--- src/rtl/uart_clk_pkg.sv ---
// Shared encodings and defaults for the UART clock/reset sequencer.
package uart_clk_pkg;

    localparam int unsigned STATE_W                = 2;
    localparam int unsigned DIV_W_DEFAULT          = 16;
    localparam int unsigned DEFAULT_DIV_115200     = 27;
    localparam int unsigned STARTUP_CYCLES_DEFAULT = 1024;
    localparam int unsigned SYNC_STAGES_DEFAULT    = 2;

    typedef enum logic [STATE_W-1:0] {
        ST_HOLD = 2'b00,
        ST_WAIT = 2'b01,
        ST_RUN  = 2'b10,
        ST_BAD  = 2'b11
    } seq_state_e;

    // Counter width able to hold 0..n-1, never narrower than one bit.
    function automatic int unsigned cnt_width(input int unsigned n);
        return (n <= 1) ? 1 : $clog2(n);
    endfunction

endpackage

--- src/rtl/uart_clk_rst_seq_rst_sync.sv ---
// Reset synchroniser: asserts asynchronously, deasserts after STAGES clock edges.
module rst_sync #(
    parameter int unsigned STAGES = 2
) (
    input  logic clk_i,
    input  logic rst_ni,
    output logic rst_no
);

    logic [STAGES-1:0] sync_q;

    always_ff @(posedge clk_i or negedge rst_ni) begin
        if (!rst_ni) begin
            sync_q <= '0;
        end else begin
            sync_q <= {sync_q[STAGES-2:0], 1'b1};
        end
    end

    assign rst_no = sync_q[STAGES-1];

endmodule

--- src/rtl/uart_clk_rst_seq.sv ---
// UART bring-up sequencer: startup hold-off, peripheral reset release and 16x baud tick
// generation with a run-time reprogrammable divisor.
module uart_clk_rst_seq
    import uart_clk_pkg::*;
#(
    parameter int unsigned STARTUP_CYCLES = STARTUP_CYCLES_DEFAULT,
    parameter int unsigned SYNC_STAGES    = SYNC_STAGES_DEFAULT,
    parameter int unsigned DIV_W          = DIV_W_DEFAULT,
    parameter int unsigned DEFAULT_DIV    = DEFAULT_DIV_115200
) (
    input  logic               clk_i,
    input  logic               rst_ni,
    input  logic               div_load_i,
    input  logic [DIV_W-1:0]   div_value_i,
    output logic               div_ack_o,
    output logic               div_err_o,
    output logic               periph_reset_n_o,
    output logic               ready_o,
    output logic               baud_tick_o,
    output logic [STATE_W-1:0] state_o
);

    localparam int unsigned     SU_W    = cnt_width(STARTUP_CYCLES);
    localparam logic [SU_W-1:0] SU_LAST = SU_W'(STARTUP_CYCLES - 1);
    localparam logic [DIV_W-1:0] DIV_RST = DIV_W'(DEFAULT_DIV);

    logic rst_sync_n;

    rst_sync #(
        .STAGES(SYNC_STAGES)
    ) u_rst_sync (
        .clk_i (clk_i),
        .rst_ni(rst_ni),
        .rst_no(rst_sync_n)
    );

    seq_state_e       state_q, state_d;
    logic [SU_W-1:0]  su_cnt_q, su_cnt_d;
    logic [DIV_W-1:0] baud_cnt_q, baud_cnt_d;
    logic [DIV_W-1:0] div_q, div_d;
    logic [DIV_W-1:0] pend_q, pend_d;
    logic             pend_vld_q, pend_vld_d;
    logic             applied_q, applied_d;
    logic             ack_hold_q, ack_hold_d;
    logic             ack_q, ack_d;
    logic             err_q, err_d;
    logic             tick_q, tick_d;

    logic in_run;
    logic wrap;
    logic load_ok;
    logic load_bad;
    logic ack_req;

    assign in_run   = (state_q == ST_RUN);
    assign wrap     = in_run && (baud_cnt_q == div_q - 1'b1);
    assign load_ok  = div_load_i && (div_value_i != '0);
    assign load_bad = div_load_i && (div_value_i == '0);

    always_comb begin
        state_d  = state_q;
        su_cnt_d = su_cnt_q;
        case (state_q)
            ST_HOLD: begin
                su_cnt_d = '0;
                if (rst_sync_n) begin
                    state_d = ST_WAIT;
                end
            end
            ST_WAIT: begin
                if (su_cnt_q == SU_LAST) begin
                    state_d  = ST_RUN;
                    su_cnt_d = '0;
                end else begin
                    su_cnt_d = su_cnt_q + 1'b1;
                end
            end
            ST_RUN: begin
                su_cnt_d = '0;
            end
            default: begin
                state_d  = ST_HOLD;
                su_cnt_d = '0;
            end
        endcase
    end

    always_comb begin
        baud_cnt_d = '0;
        if (in_run && !wrap) begin
            baud_cnt_d = baud_cnt_q + 1'b1;
        end
    end

    // Outside RUN a load takes effect at once; its ack follows one cycle later via applied_q.
    // In RUN the divisor only changes on a wrap so no period is ever truncated.
    always_comb begin
        div_d      = div_q;
        pend_d     = pend_q;
        pend_vld_d = pend_vld_q;
        applied_d  = 1'b0;
        ack_req    = applied_q | ack_hold_q;
        if (in_run) begin
            if (wrap) begin
                if (load_ok) begin
                    div_d      = div_value_i;
                    pend_vld_d = 1'b0;
                    ack_req    = 1'b1;
                end else if (pend_vld_q) begin
                    div_d      = pend_q;
                    pend_vld_d = 1'b0;
                    ack_req    = 1'b1;
                end
            end else if (load_ok) begin
                pend_d     = div_value_i;
                pend_vld_d = 1'b1;
            end
        end else begin
            pend_vld_d = 1'b0;
            if (load_ok) begin
                div_d     = div_value_i;
                applied_d = 1'b1;
            end
        end
        err_d = load_bad;
        // An ack colliding with an error pulse is deferred by a cycle, never dropped.
        ack_d      = ack_req & ~err_d;
        ack_hold_d = ack_req & err_d;
        tick_d     = wrap;
    end

    always_ff @(posedge clk_i or negedge rst_ni) begin
        if (!rst_ni) begin
            state_q    <= ST_HOLD;
            su_cnt_q   <= '0;
            baud_cnt_q <= '0;
            div_q      <= DIV_RST;
            pend_q     <= '0;
            pend_vld_q <= 1'b0;
            applied_q  <= 1'b0;
            ack_hold_q <= 1'b0;
            ack_q      <= 1'b0;
            err_q      <= 1'b0;
            tick_q     <= 1'b0;
        end else begin
            state_q    <= state_d;
            su_cnt_q   <= su_cnt_d;
            baud_cnt_q <= baud_cnt_d;
            div_q      <= div_d;
            pend_q     <= pend_d;
            pend_vld_q <= pend_vld_d;
            applied_q  <= applied_d;
            ack_hold_q <= ack_hold_d;
            ack_q      <= ack_d;
            err_q      <= err_d;
            tick_q     <= tick_d;
        end
    end

    assign ready_o          = in_run;
    assign periph_reset_n_o = in_run;
    assign baud_tick_o      = tick_q;
    assign div_ack_o        = ack_q;
    assign div_err_o        = err_q;
    assign state_o          = (state_q == ST_BAD) ? ST_HOLD : state_q;

endmodule

--- config.mk ---
export PLATFORM = ihp-sg13g2
export DESIGN_NAME = uart_clk_rst_seq
export DESIGN_NICKNAME = d
export VERILOG_FILES = /design/src/rtl/uart_clk_pkg.sv /design/src/rtl/uart_clk_rst_seq_rst_sync.sv /design/src/rtl/uart_clk_rst_seq.sv
export SDC_FILE = /design/constraint.sdc
export NUM_CORES = 1
export LEC_CHECK = 0
export BUFFER_PORTS_ARGS = -buffer_cell sg13g2_buf_4
export CAP_MARGIN = 40
export CORE_MARGIN = 25
export CORE_UTILIZATION = 60
export DETAILED_ROUTE_END_ITERATION = 6
export PLACE_DENSITY_LB_ADDON = 0.08
export REMOVE_ABC_BUFFERS = 1
export SYNTH_ARGS = -nofsm -noshare
export SYNTH_HDL_FRONTEND = slang
export SYNTH_HIERARCHICAL = 1
export SYNTH_SLANG_ARGS = --single-unit
--- constraint.sdc ---
create_clock -name clk_i -period 2.5 [get_ports clk_i]
set_clock_uncertainty 0.1 [all_clocks]
set_input_delay 0.125 -clock clk_i [delete_from_list [all_inputs] [get_ports clk_i]]
set_output_delay 0.125 -clock clk_i [all_outputs]
set_load 0.02 [all_outputs]
==> metrics, run 1 <==
status=finished with violations; failing checks=fanout limit; Hold Crit Class=reg -> reg; Avg WL per Cell=24.2 µm; TritonCTS Sinks=68; post-synthesis instance total=364; # rows=26; Non-Filler Instances=449; CP max FO=8; Synth warnings=4; Worst Setup End Kind=register; DRT iter0 DRCs=170; Vias/cell=6.10; Ports=26; most common cell after layout, fill and taps aside=dfrbpq_1; tap cells=0; DR vias=2740; Unique masters post-synth=34; CTS Buf Count=17; CP Capture Point=pend_q[1]; post-synth top area cell=dfrbpq_1; top cells by area, synth=dfrbpq_1, nor2_1, mux2_1; crit path time final=2.25 ns; hold path start=u_rst_sync/sync_q[0]; core footprint=10000 µm²; CTS clk-pin slew, worst paths=0.03 ns; Post-DP HPWL=8070 µm; first-pass GRT wire length=18100 µm; max-fanout violation count=1; Max Cap Viol=0; flop2flop setup slack=0.25 ns; critical path data required time=2.61 ns; die height=153 µm; H-Tree Depth=4; PD cells=344 nW/µm²; CTS Buffer Depth=2; Metal2 Wirelength=5630 µm; worst slew pin tran=0.308 ns; root buffer cell=buf_4; Worst R2R Start=div_q[1]; CTS tree=done; setup_tns=0 ns; die area=23300 µm²; Placed Instances=400; Final Util=74.6%; Peak supply drop=5.37 mV; final layout net count=458; P_leak=211 nW; Synth Register Bits=68; ANT nets after route=0; Relative slew margins=87.7%; vias in the first global route=2887; Worst setup startpoint=div_q[1]; Initial Util=63.0%; Synth-to-Final Area Change=18.4%; GR Util All Layers=6.78%; max-slew violation count=0; Crit Path Class=reg -> reg; RSZ-0062 raised after global routing=false; final hold vios=0; DRC=0; most frequent cells in the layout=dfrbpq_1, inv_1, nor2_1; f_max=445 MHz; crit share post-route=89.8%; Metal3 WL post-DR=4800 µm; Syn Area/Cell=17.4 µm²; Seq/Total Area, Yosys=52.6%; Post-Syn Area=6330 µm²; fraction of layout cells with a size suffix above 1=10.5%; RD Place Congestion=0.497; cells on worst reg2reg path=10; Antenna Cells=0; DR pass1 iterations=4; startpoint type of the worst setup path=register; Clock Latency Late Sink=0.33 ns; DR top layer=Metal4; Finish-stage setup viols=0; initial antenna violation count=0; reg2reg end=pend_q[1]; Metal4 routed WL=438 µm; port buffer count=25; gr ovfl total=0; wirelength, routed=10900 µm; Chip Width=153 µm; post-CTS sizing=0; Crit path arrival time=2.36 ns; Synth top area share=52.6%; largest net degree at the start of global routing=17
-- flip-flops by register name (all words and copies together) (netlist names) --
signal	flops
div_err_o	1
applied_q	1
su_cnt_q	10
baud_cnt_q	16
u_rst_sync/sync_q	2
pend_vld_q	1
div_q	16
div_ack_o	1
state_q	2
pend_q	16
baud_tick_o	1
ack_hold_q	1
-- what timing repair did --
item                                    in CTS  in global routing
hold buffers                                18                  0
endpoints found under the setup margin       0                 37
endpoints found under the hold margin       40                  0
setup buffers                                0                  2
-- metal layers --
metal   track usage (%)  vias up
Metal5                0        -
Metal4                0        0
Metal3             10.8       73
Metal2             17.1     1226
Metal1                -     1441
-- area by class of cell --
cell class | instances | area, µm²
Clock buffer | 17 | 392
Clock inverter | 12 | 65.3
Fill cell | 424 | 2550
Inverter | 43 | 236
Multi-Input combinational cell | 241 | 2630
Sequential cell | 68 | 3330
Tie cell | 1 | 7.26
Timing Repair Buffer | 67 | 831
-- metrics by stage --
| step | power, W | hold slack, ns | area, µm² | setup WS [ns] |
|---|---|---|---|---|
| 3_5_place_dp | 0.00177 | 0.0892 | 6730 | 0.184 |
| 5_1_grt | 0.00267 | 0.108 | 7500 | 0.0346 |
| 4_1_cts | 0.00259 | 0.0978 | 7480 | 0.175 |
| 2_1_floorplan | 0.00169 | 0.0836 | 6210 | 0.449 |
| 6_report | 0.00258 | 0.0951 | 7500 | 0.254 |
| 3_3_place_gp | 0.00176 | 0.0898 | 6730 | 0.365 |
-- cells in the mapped netlist --
master,count
dfrbpq_1,68
nor2_1,54
inv_1,42
nand2_1,24
xor2_1,20
a221oi_1,18
mux2_1,18
xnor2_1,18
nand3_1,14
nor4_1,12
a21oi_1,9
o21ai_1,7
buf_1,6
nand4_1,6
or2_1,6
nor2b_1,5
nor3_1,5
and2_1,4
and4_1,4
nand2b_1,4
a22oi_1,2
buf_2,2
buf_8,2
nand3b_1,2
nor3_2,2
or4_1,2
a21o_1,1
a21oi_2,1
and3_1,1
buf_4,1
inv_2,1
nor4_2,1
or3_1,1
tiehi,1
-- worst min path at each step --
stage	end	cells past startpoint	slack [ns]
after floorplan	u_rst_sync/sync_q[1]	0	0.08
after global placement	u_rst_sync/sync_q[1]	0	0.09
after detailed placement	u_rst_sync/sync_q[1]	0	0.09
after CTS	u_rst_sync/sync_q[1]	0	0.1
after global routing	u_rst_sync/sync_q[1]	0	0.11
final	u_rst_sync/sync_q[1]	0	0.1
-- report_power, final --
group	total, W	switching, W	internal (W)
clock network	0.000804	0.000308	0.000496
logic	0.000182	0.0000901	0.0000917
registers	0.00159	0.0000405	0.00155
total	0.00258	0.000439	0.00214
-- kinds of logic (layout without fill, tap and decap cells) --
family	after synthesis	count (layout)	share of synthesized area (%)
AOI/OAI and AO/OA	38	38	7.19
xor gates and xnor gates	38	38	8.71
buffers and inverters	54	139	5.68
DFF	68	68	52.6
muxes	18	18	5.16
other	1	1	0.115
and+or+nand+nor	147	147	20.5
-- worst max-delay path, cell delays in order, from the launching register on --
cell and delay [ns]:
dfrbpq_1 0.24, nand3b_1 0.26, nor3_2 0.24, nor4_1 0.10
nor4_1 0.18, nand3_1 0.15, nand3_1 0.13, inv_2 0.06
nor3_2 0.19, buf_1 0.26, mux2_1 0.21
Note: power is estimated with default switching activity, not from simulation.
==> inputs of run 2 (changes only) <==
--- a/config.mk
+++ b/config.mk
@@ -7,7 +7,6 @@
 export LEC_CHECK = 0
 export BUFFER_PORTS_ARGS = -buffer_cell sg13g2_buf_4
 export CAP_MARGIN = 40
-export CORE_MARGIN = 25
 export CORE_UTILIZATION = 60
 export DETAILED_ROUTE_END_ITERATION = 6
 export PLACE_DENSITY_LB_ADDON = 0.08
==> run 2 against run 1 <==
The flow still finishes with violations (fanout limit). Maximum frequency fell by 1.4%. Clock-buffer cell count did not move. Total power decreased by 0.18%. Non-clock buffer count is the same.
==> metrics, run 2 (synthesis gave the netlist of run 1 again) <==
Relative slew margins=84.1% (-3.6 points); fill count=425 (+0.24%); PD cells=342 nW/µm² (-0.42%); Vias/cell=6.08 (-0.33%); Avg WL per Cell=22.7 µm (-6.2%); Synth-to-Final Area Change=18.7%; Crit path arrival time=2.39 ns (+0.03 ns); vias in the first global route=2777 (-3.8%); crit share post-route=91.1% (+1.3 points); biggest registers after layout=baud_cnt_q (16), div_q (16), pend_q (16); RD Place Congestion=0.482 (-3.0%); gr ovfl total=0 (unchanged); placed inst area=6740 µm² (+0.13%); DR pass1 iterations=4 (unchanged); CTS tree=done; core footprint=10000 µm² (unchanged); Final Util=74.8% (+0.18 points); P_leak=211 nW (-0.38%); Antenna Cells=0 (unchanged); max incr delay on CP=0.33 ns (+0.07 ns); initial antenna violation count=0 (unchanged); post-route cell area=7510 µm² (+0.24%); Max Cap Viol=0 (unchanged); RSZ-0062 raised after global routing=false; Worst Setup End Kind=register; startpoint type of the worst setup path=register; setup_tns=0 ns (unchanged); final layout net count=458 (unchanged); Peak supply drop=6.26 mV (+17%); worst slew pin tran=0.399 ns (+0.0912 ns); CP max FO=8 (unchanged); CTS clk-pin slew, worst paths=0.03 ns (about the same); final hold vios=0 (unchanged); failing checks=fanout limit; most frequent cells in the layout=dfrbpq_1, inv_1, nor2_1; port buffer count=25 (unchanged); wirelength, routed=10200 µm (-6.2%); hold slack=0.0952 ns (+0.0000734 ns); Ports=26 (unchanged); largest net degree at the start of global routing=17 (unchanged); root buffer cell=buf_4; flop2flop setup slack=0.22 ns (-0.03 ns); FF+latch area=3330 µm² (unchanged); CTS Buf Count=17 (unchanged); ANT nets after route=0 (unchanged); TritonCTS Sinks=68 (unchanged); H-Tree Depth=4 (unchanged); Multi-input gate area=2630 µm² (unchanged); fraction of layout cells with a size suffix above 1=10.9% (+0.45 points); die height=138 µm (-9.8%); DRC=0 (unchanged); crit path time final=2.28 ns (+0.0314 ns); tap cells=0 (unchanged); Chip Width=138 µm (-9.8%); CTS Buffer Depth=2 (unchanged); Hold Crit Class=reg -> reg; Overall Power=0.00257 W (-0.18%); Crit-path slowest cell=nor3_2; GR Util All Layers=7.82% (+1.0 points); Finish-stage setup viols=0 (unchanged); most common cell after layout, fill and taps aside=dfrbpq_1; DR vias=2731 (-0.33%); crit-path cells=nand3b_1 > nor3_2 > nor4_1 > nor4_1 > nand3_1 > nand3_1 > inv_2 > nor3_2 > buf_8 > mux2_1; Post-DP HPWL=7570 µm (-6.1%); die area=19000 µm² (-19%); Initial Util=63.0% (unchanged); DRT iter0 DRCs=209 (+23%); # rows=26 (unchanged); max-slew violation count=0 (unchanged); Clock Latency Late Sink=0.33 ns (about the same); max-fanout violation count=1 (unchanged); f_max=439 MHz (-1.4%); critical path data required time=2.61 ns (about the same); status=finished with violations; Crit Path Class=reg -> reg; first-pass GRT wire length=16600 µm (-8.3%)
## run 2: cell count changes in the layout (fill, tap and decap cells not counted)
cell	before	now
buf_1	24	22
buf_2	0	1
buf_8	16	17
## run 2: cell type report
| type | instances | share of cell area, % |
|---|---|---|
| tie cells | 1 | 0.0966 |
| multi-input cells | 241 | 35.0 |
| clock inverters | 12 | 0.869 |
| flip-flops and latches | 68 | 44.3 |
| clock buffers | 17 | 5.22 |
| repair buffers | 67 | 11.3 |
| inverters | 43 | 3.14 |
## run 2: path summary, 6_finish.rpt
path / endpoint / cells after the start / from
min in group asynchronous: su_cnt_q[1] / 2 / rst_ni
worst min register to register: u_rst_sync/sync_q[1] / 0 / u_rst_sync/sync_q[0]
worst min-delay path: u_rst_sync/sync_q[1] / 0 / u_rst_sync/sync_q[0]
max in group asynchronous: baud_cnt_q[13] / 5 / rst_ni
worst max register to register: pend_q[1] / 10 / div_q[1]
worst max-delay path: pend_q[1] / 10 / div_q[1]
## run 2: critical path, delay by kind of cell, from the launching register on
kind,cells,cell delay (ns)
AND/OR/NAND/NOR,7,1.42
flip-flops,1,0.23
multiplexers,1,0.16
buffers and inverters,2,0.25
## run 2: what timing repair did
item                                   in CTS  in global routing
gates resized for setup                     0                  0
setup endpoints to repair                   0                 12
setup buffers                               0                  3
endpoints found under the hold margin      40                  0
hold buffers                               18                  0
## run 2: per-layer routing
metal   vias to the layer above  track usage, %  routed length, µm
Metal5                        -               0                  0
Metal3                       91            12.2               4340
Metal2                     1199            20.0               5270
Metal1                     1441               -                  -
Metal4                        0           0.146                596
## run 2: report_power, final
group          internal, W  switching [W]  total (W)
Sequential         0.00155      0.0000388    0.00159
Combinational    0.0000916      0.0000886   0.000180
Clock             0.000496       0.000307   0.000803
Total              0.00214       0.000434    0.00257
## run 2: stage by stage
step                      cells  setup WS [ns]
after detailed placement    399          0.195
final                       449          0.223
after global placement      399          0.315
after global routing        449         0.0538
after floorplan             353          0.449
after CTS                   446          0.178
==> inputs of run 3 (changes only) <==
--- a/config.mk
+++ b/config.mk
@@ -7,9 +7,10 @@
 export LEC_CHECK = 0
 export BUFFER_PORTS_ARGS = -buffer_cell sg13g2_buf_4
 export CAP_MARGIN = 40
+export CORE_ASPECT_RATIO = 0.6
 export CORE_UTILIZATION = 60
 export DETAILED_ROUTE_END_ITERATION = 6
-export PLACE_DENSITY_LB_ADDON = 0.08
+export PLACE_DENSITY = 0.82
 export REMOVE_ABC_BUFFERS = 1
 export SYNTH_ARGS = -nofsm -noshare
 export SYNTH_HDL_FRONTEND = slang
==> run 3 against run 2 <==
The flow still finishes with violations (fanout limit). Global-route usage rose by 0.83 points. First-iteration DRC count rose by 9.1%. Largest power group unchanged. Cell area barely moved. Total power rose by 0.60%. Non-clock buffer count rose by 2. Register-to-register slack got worse by 0.04 ns. Sequential share of layout area barely moved.
==> metrics, run 3 (synthesis gave the netlist of run 1 again) <==
Crit path arrival time=2.39 ns (about the same); CTS tree=done; gr ovfl total=0 (unchanged); core footprint=9980 µm² (-0.69%); DRT iter0 DRCs=228 (+9.1%); wirelength, routed=11200 µm (+9.9%); Crit Path Class=reg -> reg; crit path time final=2.32 ns (+0.0400 ns); final hold vios=0 (unchanged); Non-Filler Instances=451 (+0.45%); most common cell after layout, fill and taps aside=dfrbpq_1; root buffer cell=buf_4; Worst R2R Start=div_q[1]; GR Util All Layers=8.65% (+0.83 points); Clock Latency Late Sink=0.33 ns (about the same); fraction of layout cells with a size suffix above 1=10.6% (-0.27 points); DRC=0 (unchanged); Metal2 Wirelength=5410 µm (+2.8%); final layout net count=460 (+0.44%); Avg WL per Cell=24.9 µm (+9.5%); Peak supply drop=3.59 mV (-43%); most used cell, CP=nand3_1; status=finished with violations; Metal3 WL post-DR=5390 µm (+24%); Max Cap Viol=0 (unchanged); CTS Buffer Depth=2 (unchanged); startpoint type of the worst setup path=register; Post-DP HPWL=8040 µm (+6.2%); Vias/cell=6.25 (+2.7%); Metal4 routed WL=414 µm (-31%); most frequent cells in the layout=dfrbpq_1, inv_1, nor2_1; Placed Instances=401 (+0.50%); failing checks=fanout limit; ANT nets after route=0 (unchanged); # rows=20 (-23%); max-fanout violation count=1 (unchanged); max-slew violation count=0 (unchanged); hold depth=0 (unchanged); port buffer count=25 (unchanged); hold path start=u_rst_sync/sync_q[0]; PD cells=344 nW/µm² (+0.63%); CP max FO=8 (unchanged); first-pass GRT wire length=18500 µm (+12%); Finish-stage setup viols=0 (unchanged); initial antenna violation count=0 (unchanged); CTS clk-pin slew, worst paths=0.03 ns (about the same); Worst Setup End Kind=register; cells on worst reg2reg path=12 (+2); biggest registers after layout=baud_cnt_q (16), div_q (16), pend_q (16); H-Tree Depth=4 (unchanged); die height=115 µm (-17%); f_max=432 MHz (-1.7%); reg2reg end=div_q[3]; RD Place Congestion=0.504 (+4.6%); largest net degree at the start of global routing=17 (unchanged); P_leak=209 nW (-0.78%); tap cells=0 (unchanged); flop2flop setup slack=0.18 ns (-0.04 ns); max incr delay on CP=0.26 ns (-0.07 ns); Antenna Cells=0 (unchanged); Final Util=75.3% (+0.50 points); CTS Buf Count=17 (unchanged); Crit-path slowest cell=nand3b_1; worst slew pin tran=0.295 ns (-0.104 ns); Synth-to-Final Area Change=18.7% (about the same); hold slack=0.0938 ns (-0.00139 ns); Hold Crit Class=reg -> reg; critical path data required time=2.58 ns (-0.03 ns); TritonCTS Sinks=68 (unchanged); crit share post-route=92.7% (+1.6 points); Ports=26 (unchanged); vias in the first global route=2965 (+6.8%); crit-path cells=nand3b_1 > nor4_2 > buf_2 > buf_1 > nand3_1 > nand3_1 > and4_1 > nand3_1 > inv_2 > o21ai_1 > buf_1 > a221oi_1; die area=19200 µm² (+1.2%); Worst setup startpoint=div_q[1]; DR pass1 iterations=5 (+1); Chip Width=168 µm (+22%); Initial Util=63.4% (+0.44 points); DR vias=2818 (+3.2%); Relative slew margins=88.2% (+4.2 points); post-CTS sizing=0 (unchanged); Hold Path Sink=u_rst_sync/sync_q[1]
==> run 3: cell count changes in the layout (fill, tap and decap cells not counted), sizes merged <==
cell / change
buf: +2
==> run 3: timing repair <==
| action | CTS | global route |
|---|---|---|
| hold buffers | 18 | 0 |
| setup endpoints to repair | 0 | 13 |
| hold endpoints to repair | 39 | 0 |
| setup buffers | 0 | 3 |
==> run 3: critical path, delay by kind of cell (launching register included) <==
family,cells,cell delay [ns]
simple gates,6,0.96
buf+inv,4,0.53
compound gates,2,0.37
flops,1,0.22
==> run 3: metrics by stage <==
| stage | total power (W) | cell area (µm²) | setup slack (ns) | TNS, ns |
|---|---|---|---|---|
| 2_1_floorplan | 0.00169 | 6210 | 0.449 | 0 |
| 3_3_place_gp | 0.00176 | 6740 | 0.324 | 0 |
| 4_1_cts | 0.00260 | 7490 | 0.134 | 0 |
| 5_1_grt | 0.00267 | 7510 | -0.0142 | -0.0163 |
| 3_5_place_dp | 0.00177 | 6740 | 0.167 | 0 |
| 6_report | 0.00259 | 7510 | 0.183 | 0 |
==> run 3: power by group <==
group | switching [W] | internal (W)
combinational | 0.0000970 | 0.0000916
sequential | 0.0000415 | 0.00155
clock | 0.000311 | 0.000496
==> run 3: worst max path at each step <==
stage	endpoint	slack, ns	depth (start not counted)
floorplan	pend_q[0]	0.45	9
global placement	div_q[1]	0.32	10
detailed placement	div_q[7]	0.17	10
CTS	div_q[2]	0.13	10
global route	div_q[3]	-0.01	12
finish	div_q[3]	0.18	12
==> run 3: final cells by class <==
type	count	area [µm²]
inverter	43	236
timing repair buffer	69	847
multi-input combinational	241	2630
clock buffer	17	392
sequential	68	3330
clock inverter	12	65.3
fill	395	2470
tie	1	7.26
==> run 3: routing by layer <==
metal	part of all wire, %	track usage (%)	vias to the layer above
Metal5	0	0	-
Metal4	3.7	0.228	0
Metal3	48	14.3	75
Metal2	48	21.1	1297
Metal1	-	-	1446
